<file path="src/rtl/pipeline_hazard_ctrl.sv">
// rtl/pipeline_hazard_ctrl.sv - central stall/flush/bubble sequencer for the 5-stage pipeline
module pipeline_hazard_ctrl #(
    parameter int REG_W       = 5,
    parameter int MEM_TIMEOUT = 16,
    parameter int PERF_W      = 32
) (
    input  logic              clk,
    input  logic              rst_n,
    input  logic              idex_memread,
    input  logic [REG_W-1:0]  idex_rd,
    input  logic [REG_W-1:0]  ifid_rs1,
    input  logic [REG_W-1:0]  ifid_rs2,
    input  logic              ifid_use_rs2,
    input  logic              branch_taken,
    input  logic              dmem_busy,
    input  logic              dbg_halt,
    input  logic              dbg_step,
    input  logic              dbg_resume,
    output logic              pc_en,
    output logic              ifid_en,
    output logic              ifid_flush,
    output logic              idex_en,
    output logic              idex_bubble,
    output logic              exmem_en,
    output logic              dbg_halted,
    output logic              mem_timeout,
    output logic [PERF_W-1:0] stall_cnt,
    output logic [PERF_W-1:0] flush_cnt
);
    localparam int WAIT_W = (MEM_TIMEOUT > 2) ? $clog2(MEM_TIMEOUT) : 1;

    typedef enum logic [2:0] {S_RUN, S_MEM_WAIT, S_HALTED, S_STEP, S_ERROR} state_t;

    state_t              r_state, w_state_nxt;
    state_t              r_ret_state, w_ret_nxt;
    logic [WAIT_W-1:0]   r_wait_cnt, w_wait_nxt;
    logic [PERF_W-1:0]   r_stall_cnt, r_flush_cnt;
    logic                w_stall_inc, w_flush_inc;
    logic                w_load_use;
    state_t              w_after;

    assign w_load_use = idex_memread && (idex_rd != '0) &&
                        ((idex_rd == ifid_rs1) || (ifid_use_rs2 && (idex_rd == ifid_rs2)));

    // A single STEP cycle falls back to HALTED wherever RUN would have stayed in RUN.
    assign w_after = (r_state == S_STEP) ? S_HALTED : S_RUN;

    always_ff @(posedge clk) begin
        if (!rst_n) begin
            r_state     <= S_RUN;
            r_ret_state <= S_RUN;
            r_wait_cnt  <= '0;
            r_stall_cnt <= '0;
            r_flush_cnt <= '0;
        end else begin
            r_state     <= w_state_nxt;
            r_ret_state <= w_ret_nxt;
            r_wait_cnt  <= w_wait_nxt;
            if (w_stall_inc && (r_stall_cnt != '1))
                r_stall_cnt <= r_stall_cnt + PERF_W'(1);
            if (w_flush_inc && (r_flush_cnt != '1))
                r_flush_cnt <= r_flush_cnt + PERF_W'(1);
        end
    end

    always_comb begin
        w_state_nxt = r_state;
        w_ret_nxt   = r_ret_state;
        w_wait_nxt  = r_wait_cnt;
        w_stall_inc = 1'b0;
        w_flush_inc = 1'b0;
        case (r_state)
            S_RUN, S_STEP: begin
                if (dmem_busy) begin
                    w_ret_nxt   = w_after;
                    w_state_nxt = S_MEM_WAIT;
                end else if (branch_taken) begin
                    w_flush_inc = 1'b1;
                    w_state_nxt = w_after;
                end else if (w_load_use) begin
                    w_stall_inc = 1'b1;
                    w_state_nxt = w_after;
                end else if (dbg_halt) begin
                    w_state_nxt = S_HALTED;
                end else begin
                    w_state_nxt = w_after;
                end
            end
            S_MEM_WAIT: begin
                w_stall_inc = 1'b1;
                if (!dmem_busy) begin
                    w_wait_nxt  = '0;
                    w_state_nxt = r_ret_state;
                end else begin
                    w_wait_nxt = r_wait_cnt + WAIT_W'(1);
                    if (r_wait_cnt == WAIT_W'(MEM_TIMEOUT - 2))
                        w_state_nxt = S_ERROR;
                end
            end
            S_HALTED: begin
                if (dbg_resume)
                    w_state_nxt = S_RUN;
                else if (dbg_step)
                    w_state_nxt = S_STEP;
            end
            default: w_state_nxt = S_ERROR;
        endcase
    end

    always_comb begin
        pc_en       = 1'b1;
        ifid_en     = 1'b1;
        ifid_flush  = 1'b0;
        idex_en     = 1'b1;
        idex_bubble = 1'b0;
        exmem_en    = 1'b1;
        dbg_halted  = (r_state == S_HALTED);
        mem_timeout = (r_state == S_ERROR);
        case (r_state)
            S_RUN, S_STEP: begin
                if (dmem_busy) begin
                    pc_en    = 1'b0;
                    ifid_en  = 1'b0;
                    idex_en  = 1'b0;
                    exmem_en = 1'b0;
                end else if (branch_taken) begin
                    ifid_flush  = 1'b1;
                    idex_bubble = 1'b1;
                end else if (w_load_use || dbg_halt) begin
                    pc_en       = 1'b0;
                    ifid_en     = 1'b0;
                    idex_bubble = 1'b1;
                end
            end
            S_HALTED: begin
                pc_en       = 1'b0;
                ifid_en     = 1'b0;
                idex_bubble = 1'b1;
            end
            default: begin
                pc_en    = 1'b0;
                ifid_en  = 1'b0;
                idex_en  = 1'b0;
                exmem_en = 1'b0;
            end
        endcase
        if (!rst_n) begin
            pc_en       = 1'b0;
            ifid_en     = 1'b0;
            idex_en     = 1'b0;
            exmem_en    = 1'b0;
            ifid_flush  = 1'b1;
            idex_bubble = 1'b1;
        end
    end

    assign stall_cnt = r_stall_cnt;
    assign flush_cnt = r_flush_cnt;
endmodule

</file>
<file path="config.mk">
export PLATFORM = asap7
export DESIGN_NAME = pipeline_hazard_ctrl
export DESIGN_NICKNAME = d
export VERILOG_FILES = /design/src/rtl/pipeline_hazard_ctrl.sv
export SDC_FILE = /design/constraint.sdc
export NUM_CORES = 1
export LEC_CHECK = 0
export BUFFER_PORTS_ARGS = -buffer_cell BUFx2_ASAP7_75t_R
export CAP_MARGIN = 20
export CORE_MARGIN = 2
export CORE_UTILIZATION = 40
export CORNER = TC
export DETAILED_ROUTE_END_ITERATION = 16
export HOLD_SLACK_MARGIN = 5.0
export PLACE_DENSITY = 0.64
export SLEW_MARGIN = 20
export SYNTH_ARGS = -nofsm -noshare
export SYNTH_HDL_FRONTEND = slang
export SYNTH_SLANG_ARGS = --single-unit
export TNS_END_PERCENT = 1
</file>
<file path="constraint.sdc">
# times in ps, capacitances in fF
create_clock -name clk -period 310 [get_ports clk]
set_input_delay 31 -clock clk [delete_from_list [all_inputs] [get_ports clk]]
set_output_delay 31 -clock clk [all_outputs]
set_load 1 [all_outputs]
</file>
# [After elaboration in Yosys (flattened, before gate mapping)]
# Index checks and enable logic that the tools add are counted.
[totals] out_inout_bits=72 latchBits=0 elab_cells=63 input_bits=24 ramBits=0 n_memories=0 register_bits=74 rom_bits=0
[op_classes] n_div=0 n_mul=0 addsub=3 shifts=0 magnitude_cmp=0 eq_ne=11 n_mux=32 reduce_logical=12 bitwise=0
[op_table] op="adder 32 x 1 -> 32 bit, second input constant" count=2
[op_table] op="!= test 32 bit, second input constant" count=2
[op_table] op="2-to-1 mux 1 bit" count=18
[op_table] op="2-to-1 mux 3 bit" count=4
[op_table] op="== test 5 bit" count=2
[op_table] op="2-to-1 mux 2 bit" count=5
[op_table] op="one-hot mux 3 bit (3 select lines)" count=1
[op_table] op="== test 3 x 2 -> 1 bit, second input constant" count=2
[op_table] op="!= test 3 bit, second input constant" count=2
[op_table] op="one-hot mux 1 bit (2 select lines)" count=3
[op_table] op="logical AND 1 bit" count=5
[op_table] op="nonzero test 5 bit" count=1
[op_table] op="adder 4 x 1 -> 4 bit, second input constant" count=1
[op_table] op="== test 4 bit, second input constant" count=1
[op_table] op="2-to-1 mux 4 bit" count=1
[op_table] op="AND reduction 2 bit" count=2
[op_table] op="== test 3 x 1 -> 1 bit, second input constant" count=1
[op_table] op="== test 3 bit, second input constant" count=1
[op_table] op="zero test 3 bit" count=1
[op_table] op="logical OR 1 bit" count=2
[op_table] op="OR reduction 2 bit" count=1

# [Longest topological paths before layout]
# Gate-level depths: netlist (run 1).
[depth] depth_word=10 ltp_mapped=8 mapped_depth_nobuf=6

# [Worst setup path after synthesis (run 1)]
# Ideal clock, no wire load.
[synth_path] path_type="register to register" start="register r_stall_cnt[2], in the netlist stall_cnt[2]" end="register r_stall_cnt[27], in the netlist stall_cnt[27]" stages_incl_launch_ff=8 t_required_ps=289.9 slack_ps=-28.7 path_buffers=1 synth_period_minus_slack_ps=338.7 arrival_ps=318.6 setup_time_ps=20.1 cell_sequence="DFFHQNx1 -> OR4x1 -> BUFx6f -> OR3x2 -> OR5x1 -> OR4x1 -> NOR3x1 -> OA211x2"
[synth_between] elab_chain_cells=2 elab_cells_between_ends=3 cone_classes="1 x add/sub; 1 x eq/ne; 1 x reduce/logical"
[synth_rtl] element="start, declared" line_no="37" text="logic [PERF_W-1:0] r_stall_cnt, r_flush_cnt;"
[synth_rtl] element="start signal, assigned" line_no="60" text="r_stall_cnt <= r_stall_cnt + PERF_W'(1);"
[synth_rtl] element="branches (longest 2 deep; another with adder 32 x 1 -> 32 bit)"
# Several ways; the timed one is not identified.
# A chain may end at the register's enable or synchronous reset.

# [Worst setup path in the final report (run 1)]
[layout_path] start="register r_stall_cnt[4], in the netlist stall_cnt[4]" end="register r_stall_cnt[27], in the netlist stall_cnt[27]"
# Same word-level chain as after synthesis.

==> results of run 1 <==
[worst min-delay path by stage]
stage / start / to / slack [ps] / depth (start not counted)
6_report: dbg_resume / r_state[0] / 9 / 4
5_1_grt: dbg_resume / r_state[0] / 6 / 4
4_1_cts: dbg_resume / r_state[0] / 6 / 4
3_5_place_dp: stall_cnt[31] / stall_cnt[31] / 57 / 1
3_3_place_gp: stall_cnt[31] / stall_cnt[31] / 57 / 1
2_1_floorplan: stall_cnt[20] / stall_cnt[20] / 55 / 1
[logic make-up (layout without fill, tap and decap cells)]
| family | Yosys count | count (layout) |
|---|---|---|
| AOI/OAI and AO/OA | 104 | 105 |
| xor gates and xnor gates | 23 | 23 |
| buffers and inverters | 95 | 269 |
| DFF | 72 | 72 |
| and+or+nand+nor | 172 | 172 |
[power by group]
part / switching (W) / internal [W] / leakage (nW) / total [W]
Combinational: 0.0000338 / 0.0000369 / 62.7 / 0.0000707
Clock: 0.0000946 / 0.000118 / 2.58 / 0.000212
Sequential: 0.00000132 / 0.000277 / 15.8 / 0.000278
Total: 0.000130 / 0.000431 / 81.1 / 0.000561
[per-layer routing]
metal	track usage	vias to the layer above
M6	0	0
M2	0.1311	2554
M7	0	-
M1	-	1948
M4	0.03110	61
M5	0.02047	0
M3	0.1314	224
[final cells by class]
class                      instances  share of cell area
inverter                          73             0.04196
multi-input combinational        300              0.4326
timing repair buffer             180              0.1911
clock buffer                      16             0.02613
tap                               88             0.03357
sequential                        72              0.2747
[worst max-delay path, cell delays in order (launching register included)]
cell	delay [ps]
DFFHQNx1_ASAP7_75t_R	56
OR4x2_ASAP7_75t_R	57
OR3x2_ASAP7_75t_R	40
OR5x1_ASAP7_75t_R	53
OR4x1_ASAP7_75t_R	47
NOR3x1_ASAP7_75t_R	19
OA211x2_ASAP7_75t_R	28
[registers in the layout (all words and copies together) (netlist names)]
signal and count:
flush_cnt 32, stall_cnt 32, r_wait_cnt 4, r_state 3
r_ret_state 1
[cell usage after synthesis (all sizes together)]
cell / instances / area, µm²
OA31: 1 / 0.2187
OAI21: 28 / 3.266
NAND2: 16 / 1.400
AND2: 17 / 1.487
AND3: 26 / 2.274
OA21: 13 / 1.327
AO211: 2 / 0.4666
AO32: 1 / 0.1166
OR4: 23 / 2.362
NOR2: 12 / 1.050
AOI21: 15 / 1.750
OR3: 37 / 3.251
BUF: 22 / 1.720
AND5: 2 / 0.2333
AND4: 8 / 0.8165
DFFHQN: 72 / 21.00
OR5: 8 / 0.9331
AOI211: 3 / 0.5249
INV: 73 / 3.193
AO21: 16 / 1.400
OR2: 14 / 1.225
OA211: 23 / 2.683
XOR2: 2 / 0.3208
NOR3: 9 / 1.443
XNOR2: 21 / 3.383
AO31: 2 / 0.4666
[metrics by stage]
step                cell area [µm²]  hold slack (ps)  power [W]  setup TNS, ps
floorplan                     58.31            54.54  0.0003332         -142.0
global placement              73.16            56.92  0.0003551         -2.262
detailed placement            73.16            57.23  0.0003554         -66.35
CTS                           76.03            6.009  0.0005632         -8.707
global route                  76.44            5.736  0.0005749         -111.4
finish                        76.44            9.400  0.0005611         -5.177
[what timing repair did]
action,in CTS,in global routing
pin swaps,6,15
hold endpoints to repair,1,0
setup endpoints to repair,28,43
resized for setup,5,7
hold buffers,1,0
gates cloned,1,0
setup buffers,6,0
==> results_dict.tcl, run 1 <==
set metrics [dict create \
    status "finished, violations left" \
    failed_checks "negative setup slack" \
    minimum_clock_period_after_layout_ps 312.0 \
    power_density_mw_per_mm2 7340 \
    worstReg2RegEnd "stall_cnt[27]" \
    path_depth_of_the_worst_reg2reg_path 6 \
    numPortBuffers 95 \
    ff_latch_area_um2 21.00 \
    ys_seq_elements 72 \
    worstSetupStartpoint "stall_cnt[4]" \
    min-delay-path-class "in -> reg" \
    synth.net_count 490 \
    grt_usage 0.06466 \
    top_layer_used "M5" \
    synthesis.instances 466 \
    final_net_count 660 \
    seq_area_frac_synth 0.3601 \
    synth_compound_gate_area_share 0.2096 \
    initial_core_utilization 0.4094 \
    cap_viol_max_count 0 \
    m2Wirelength_um 508 \
    numClockSinks 72 \
    die_w_um 16.07 \
    post_synthesis_simple_gate_area_fraction 0.2826 \
    dieHeight_um 16.07 \
    arrival_ps 364 \
    boundaryPins 96 \
    worst-path-max-fanout 3 \
    crit_end "stall_cnt[27]" \
    setup_slack_ps -1.966 \
    mostFrequentLayoutCell "BUFx2_ASAP7_75t_R" \
    vias 4787 \
    dr.first_iter.drc_count 73 \
    yosys.area_share.adder 0 \
    cts-root-buf "BUFx4_ASAP7_75t_R" \
    timing.fmax_mhz 3205 \
    area_share_of_xor_xnor_cells_in_the_synthesized_design 0.06352 \
    cts-buffers-inserted 9 \
    area_growth_pct 31.11 \
    rows 44 \
    main_combinational_cell_family_by_area_after_synthesis "simple AND/OR/NAND/NOR gates" \
    slew-limit-headroom 0.7602 \
    syn-mean-instance-area_um2 0.1251 \
    timing.critical_path.to_type "register" \
    ys_warn_count 1 \
    totalWireLength_mm 1.356 \
    firstDrtPassIters 3 \
    dp.cells 706 \
    n_antenna_cell 0 \
    cts_max_level 3 \
    timing_max_transition_violations_final 0 \
    leakagePower_nw 81.08 \
    grt_setup_unrepaired "yes" \
    avgViaCountPerCell 6.567 \
    grt_overflow_total 0 \
    multi_input_comb_area_um2 33.07 \
    wire_per_inst_um 1.860 \
    post_route_cells_drive_above_1_share 0.4711 \
    post_route_antenna_net_violation_count 0 \
    critical_path_required_ps 362 \
    dp_slack_ps -5.728 \
    worstMarginPinSlew_ps 76.74 \
    clock_insertion_delay_at_the_later_pin_of_the_skew_report_ps 64 \
    max-vdd-ir-drop_mv 2.675 \
    regToRegStartpoint "stall_cnt[4]" \
    grt_first_pass_wirelength_mm 2.215 \
    tritoncts "built" \
    setup_viol_count_final 5 \
    utilization 0.5368 \
    category_of_the_critical_setup_timing_path "reg -> reg" \
    routability_cong 0.5444 \
    routed-wl-m4_um 122 \
    layout.filler_cells 777 \
    netlist_area_um2 58.31 \
    core-area_um2 142.4 \
    grt_start_max_net_pins 22 \
    dp.final_hpwl_mm 1.096 \
    critical_path.startpoint_type "register" \
    drcViolationCount 0 \
    timing.clock.skew_ps 4.829 \
    cts.path.max_buffers 2 \
    r2r_slack_ps -2 \
    path_clk_slew_ps 22 \
    report.final.hold_viol_count 0 \
    yosysUniqueCellTypes 31 \
    dieArea_um2 258.3 \
    finalCritPeriodShare 1.006 \
    most_used_cells_in_the_layout_excluding_fill_and_tap_cells "98 x BUFx2_ASAP7_75t_R, 79 x BUFx3_ASAP7_75t_R, 72 x INVx1_ASAP7_75t_R, 72 x DFFHQNx1_ASAP7_75t_R, 36 x OR3x1_ASAP7_75t_R" \
    route.m3.wl_um 667 \
    grt_pass1_vias 4589 \
    fin_cells 729 \
]
(Power assumes the default switching activity.)
==> inputs of run 2 (changes only) <==
==> constraint.sdc (replaced) <==
# times in ps, capacitances in fF
create_clock -name clk -period 310 [get_ports clk]
set_input_delay 15.5 -clock clk [delete_from_list [all_inputs] [get_ports clk]]
set_output_delay 15.5 -clock clk [all_outputs]
set_load 1 [all_outputs]
==> run 2 against run 1 <==
The run now ends clean. Worst hold slack better by 8.4 ps. Clock power decreased by 8%. Flip-flop and latch count stayed put. Global-route usage decreased by 0.12 points. Sequential power is essentially flat. Register-to-register slack better by 3 ps. Total power fell by 3.4%. Combinational power down 3.7%. Setup slack gained 3.4 ps. Largest cell class unchanged. Largest power group unchanged.
==> results_dict.tcl, run 2 (synthesis results as in run 1) <==
set metrics [dict create \
    timing.fmax_mhz 3241 \
    area_growth_pct 30.06 \
    numClockSinks 72 \
    crit_path_slowest_cell "DFFHQNx1_ASAP7_75t_R" \
    n_antenna_cell 0 \
    worst-path-max-fanout 6 \
    grt_setup_unrepaired "yes" \
    worstPathCellList "OR4x1, OR4x1, BUFx3, OR2x2, OA211x2, AO21x1, OA211x2" \
    core-area_um2 142.4 \
    mostFrequentLayoutCell "BUFx2_ASAP7_75t_R" \
    totalWireLength_mm 1.342 \
    firstDrtPassIters 3 \
    critical_path_required_ps 368 \
    dr.first_iter.drc_count 67 \
    dp.final_hpwl_mm 1.081 \
    layout.filler_cells 761 \
    dieHeight_um 16.07 \
    ff_latch_area_um2 21.01 \
    grt_usage 0.06343 \
    grt_overflow_total 0 \
    regToRegStartpoint "stall_cnt[20]" \
    setup_viol_count_final 0 \
    globalRoute.busiestLayer "M2" \
    grt_start_max_net_pins 56 \
    timing.critical_path.to_type "register" \
    crit_end "stall_cnt[5]" \
    gr-usage-m4 0.03231 \
    leakagePower_nw 80.61 \
    slew-limit-headroom 0.3925 \
    grtUsagem2 0.1295 \
    category_of_the_critical_setup_timing_path "reg -> reg" \
    power_density_mw_per_mm2 7148 \
    cap_viol_max_count 0 \
    wire_per_inst_um 1.836 \
    grt_first_pass_wirelength_mm 2.177 \
    cts-root-buf "BUFx4_ASAP7_75t_R" \
    post_route_cells_drive_above_1_share 0.4697 \
    clock_insertion_delay_at_the_later_pin_of_the_skew_report_ps 64 \
    critical_path.startpoint_type "register" \
    r2r_slack_ps 1 \
    min-delay-path-class "in -> reg" \
    minimum_clock_period_after_layout_ps 308.6 \
    cts.path.max_buffers 2 \
    worstSetupStartpoint "stall_cnt[20]" \
    crit_family "simple AND/OR/NAND/NOR gates" \
    gr-usage-m3 0.1270 \
    report.final.hold_viol_count 0 \
    numPortBuffers 95 \
    max-vdd-ir-drop_mv 2.323 \
    vias 4640 \
    min_delay_path_depth 4 \
    most_used_cells_in_the_layout_excluding_fill_and_tap_cells "103 x BUFx2_ASAP7_75t_R, 79 x BUFx3_ASAP7_75t_R, 73 x INVx1_ASAP7_75t_R, 71 x DFFHQNx1_ASAP7_75t_R, 36 x OR3x1_ASAP7_75t_R" \
    boundaryPins 96 \
    initial_core_utilization 0.4094 \
    cts-buffers-inserted 9 \
    status "completed" \
    final_net_count 663 \
    path_depth_of_the_worst_reg2reg_path 7 \
    arrival_ps 366 \
    finalCritPeriodShare 0.9955 \
    stages_on_worst_setup_path 7 \
    fin_tns_setup_ps 0 \
    cts_max_level 3 \
    drcViolationCount 0 \
    critical-path-max-stage-delay_ps 55 \
    timing_max_transition_violations_final 0 \
    path_clk_slew_ps 22 \
    worstMarginPinSlew_ps 194.4 \
    avgViaCountPerCell 6.347 \
    utilization 0.5325 \
    multi_input_comb_area_um2 32.48 \
    dieArea_um2 258.3 \
    grt_pass1_vias 4554 \
    post_route_antenna_net_violation_count 0 \
    timing.clock.skew_ps 3.906 \
    critical_path_buf_inv_count 1 \
    routability_cong 0.5481 \
    rows 44 \
    worstReg2RegEnd "stall_cnt[5]" \
    die_w_um 16.07 \
    tritoncts "built" \
]
==> run 2: cell types whose count changed in the layout (fill, tap and decap cells not counted), sizes merged <==
cell,change
INV,+1
AO211,-1
BUF,+2
==> run 2: timing repair <==
action,4_1_cts,5_1_grt
setup buffers,6,0
pin swaps,3,9
endpoints found under the hold margin,6,1
setup endpoints to repair,22,38
hold buffers,5,1
resized for setup,2,5
gates cloned,0,1
==> run 2: where the power goes <==
part           internal, W  switching (W)
Clock             0.000103      0.0000934
Sequential        0.000277     0.00000131
Combinational    0.0000352      0.0000328
==> run 2: how the worst min path moves through the flow <==
stage / start / endpoint / slack [ps]
after floorplan: dbg_step / r_state[0] / 39
after global placement: stall_cnt[31] / stall_cnt[31] / 57
after detailed placement: dbg_step / r_state[0] / 57
after CTS: dbg_resume / r_state[1] / 5
after global routing: dmem_busy / r_state[2] / 15
final: dmem_busy / r_state[2] / 18
==> run 2: layer usage <==
layer | part of all wire | wire length, µm
M2 | 0.38 | 514
M3 | 0.48 | 650
M4 | 0.089 | 119
M5 | 0.043 | 58
M6 | 0 | 0
M7 | 0 | 0
==> run 2: cell type report <==
type	count	area share
Clock buffer	14	0.02269
Inverter	73	0.04211
Sequential cell	72	0.2771
Tap cell	88	0.03384
Timing Repair Buffer	184	0.1950
Clock inverter	1	0.0009614
Multi-Input combinational cell	299	0.4284
==> run 2: tightest hold or removal path: stages <==
cell	delay [ps]
BUFx2_ASAP7_75t_R	15
BUFx2_ASAP7_75t_R	24
AND4x1_ASAP7_75t_R	20
OA21x2_ASAP7_75t_R	22
==> run 2: metrics by stage <==
step           area (µm²)  power (W)  worst slack, ps  cells  hold WS (ps)
2_1_floorplan       58.31  0.0003332           -26.74    466         39.05
3_3_place_gp        72.99  0.0003545           -1.120    704         57.20
3_5_place_dp        72.99  0.0003552           -5.028    704         57.46
4_1_cts             75.61  0.0005452           0.9846    729         5.100
5_1_grt             75.83  0.0005579           -6.028    731         14.87
6_report            75.83  0.0005421            1.406    731         17.80
==> inputs of run 3 (changes only) <==
--- a/config.mk
+++ b/config.mk
@@ -12,7 +12,7 @@
 export CORNER = TC
 export DETAILED_ROUTE_END_ITERATION = 16
 export HOLD_SLACK_MARGIN = 5.0
-export PLACE_DENSITY = 0.64
+export PLACE_DENSITY = 0.65
 export SLEW_MARGIN = 20
 export SYNTH_ARGS = -nofsm -noshare
 export SYNTH_HDL_FRONTEND = slang
==> run 3 against run 2 <==
The run now ends with negative setup slack unresolved. Combinational power is 3% lower. Setup slack lost 5.9 ps. Fmax is 1.9% lower. Critical endpoint is now stall_cnt[2].
==> results_dict.tcl, run 3 (synthesis results as in run 1) <==
set metrics [dict create \
    report.final.hold_viol_count 0 \
    slew-limit-headroom 0.4424 \
    most_used_cells_in_the_layout_excluding_fill_and_tap_cells "102 x BUFx2_ASAP7_75t_R, 73 x INVx1_ASAP7_75t_R, 72 x DFFHQNx1_ASAP7_75t_R, 72 x BUFx3_ASAP7_75t_R, 35 x OR3x1_ASAP7_75t_R" \
    timing.fmax_mhz 3180 \
    finalCritPeriodShare 1.014 \
    cap_viol_max_count 0 \
    setup_viol_count_final 8 \
    core-area_um2 142.4 \
    grt_setup_unrepaired "yes" \
    min_delay_path_depth 5 \
    grt_start_max_net_pins 56 \
    timing_max_transition_violations_final 0 \
    critical_path.startpoint_type "register" \
    die_w_um 16.07 \
    totalWireLength_mm 1.320 \
    area_growth_pct 29.98 \
    worst-path-max-fanout 12 \
    final_net_count 658 \
    numPortBuffers 95 \
    cts_max_level 3 \
    numClockSinks 72 \
    min-delay-start "dbg_resume" \
    dpl_cell_area_um2 72.70 \
    post_route_antenna_net_violation_count 0 \
    power_density_mw_per_mm2 7368 \
    grt_first_pass_wirelength_mm 2.124 \
    regToRegStartpoint "stall_cnt[19]" \
    cts-root-buf "BUFx4_ASAP7_75t_R" \
    postLayoutCellArea_um2 75.79 \
    boundaryPins 96 \
    critical_path_required_ps 368 \
    min-delay-path-class "in -> reg" \
    dr.first_iter.drc_count 90 \
    grt_pass1_vias 4497 \
    path_clk_slew_ps 24 \
    vias 4759 \
    dieArea_um2 258.3 \
    avgViaCountPerCell 6.546 \
    worstReg2RegEnd "stall_cnt[2]" \
    timing.critical_path.to_type "register" \
    cts-buffers-inserted 9 \
    mostFrequentLayoutCell "BUFx2_ASAP7_75t_R" \
    cts.path.max_buffers 2 \
    post_route_cells_drive_above_1_share 0.4664 \
    category_of_the_critical_setup_timing_path "reg -> reg" \
    worstMarginPinSlew_ps 178.4 \
    clock_insertion_delay_at_the_later_pin_of_the_skew_report_ps 64 \
    worst_hold_path.endpoint "r_state[0]" \
    dp.final_hpwl_mm 1.049 \
    setup_slack_ps -4.458 \
    grt_usage 0.06133 \
    n_antenna_cell 0 \
    totalPowerFinal_w 0.0005584 \
    rows 44 \
    initial_core_utilization 0.4094 \
    failed_checks "negative setup slack" \
    path_depth_of_the_worst_reg2reg_path 7 \
    timing.clock.skew_ps 4.415 \
    dp_slack_ps -3.268 \
    dieHeight_um 16.07 \
    drcViolationCount 0 \
    minimum_clock_period_after_layout_ps 314.5 \
    status "finished, violations left" \
    r2r_slack_ps -4 \
    grt_overflow_total 0 \
    arrival_ps 372 \
    max-vdd-ir-drop_mv 2.911 \
    firstDrtPassIters 3 \
    routability_cong 0.5319 \
    wire_per_inst_um 1.816 \
    tritoncts "built" \
    leakagePower_nw 80.58 \
    utilization 0.5321 \
]
-- run 3: worst max path at each step --
stage	cells after the start	slack (ps)	endpoint	startpoint
finish	7	-4	stall_cnt[2]	stall_cnt[19]
global route	7	-12	stall_cnt[2]	stall_cnt[19]
CTS	6	-1	stall_cnt[27]	stall_cnt[6]
detailed placement	6	-3	flush_cnt[26]	flush_cnt[15]
global placement	6	-3	flush_cnt[26]	flush_cnt[15]
floorplan	7	-27	stall_cnt[27]	stall_cnt[0]
-- run 3: layout make-up --
type | count | area (µm²)
Clock buffer | 14 | 1.852
Clock inverter | 2 | 0.1750
Fill cell | 769 | 66.63
Inverter | 73 | 3.193
Multi-Input combinational cell | 299 | 32.54
Sequential cell | 72 | 21.00
Tap cell | 88 | 2.566
Timing Repair Buffer | 179 | 14.46
-- run 3: worst max-delay path, cell delays in order, from the launching register on --
cell and delay (ps):
DFFHQNx1_ASAP7_75t_R 61, OR4x1_ASAP7_75t_R 44, OR4x1_ASAP7_75t_R 55, NOR2x1_ASAP7_75t_R 21, AO211x2_ASAP7_75t_R 45, BUFx6f_ASAP7_75t_R 29, OAI21x1_ASAP7_75t_R 11, OA211x2_ASAP7_75t_R 35
-- run 3: through the flow --
step	hold slack (ps)	std cells	setup TNS (ps)
3_3_place_gp	56.94	700	-3.836
3_5_place_dp	57.51	700	-7.919
4_1_cts	5.560	723	-1.427
2_1_floorplan	39.05	466	-142.0
5_1_grt	7.340	727	-183.3
6_report	11.67	727	-19.49
-- run 3: metal layers --
| layer | routed length (µm) | vias up | GRT usage |
|---|---|---|---|
| M1 | - | 1942 | - |
| M2 | 506 | 2525 | 0.1264 |
| M3 | 644 | 226 | 0.1222 |
| M4 | 106 | 66 | 0.02690 |
| M5 | 62 | 0 | 0.02296 |
| M6 | 0 | 0 | 0 |
| M7 | 0 | - | 0 |
-- run 3: timing repair --
item                                    CTS  global route
hold endpoints to repair                  5             1
setup buffers                             3             1
gates cloned                              0             1
resized for setup                         2             5
hold buffers                              4             2
endpoints found under the setup margin    7            37
pin swaps                                 5            13
-- run 3: where the power goes --
group / leakage (nW) / switching, W / internal, W
registers: 15.8 / 0.00000122 / 0.000276
clock network: 2.64 / 0.0000996 / 0.000115
logic: 62.2 / 0.0000324 / 0.0000338
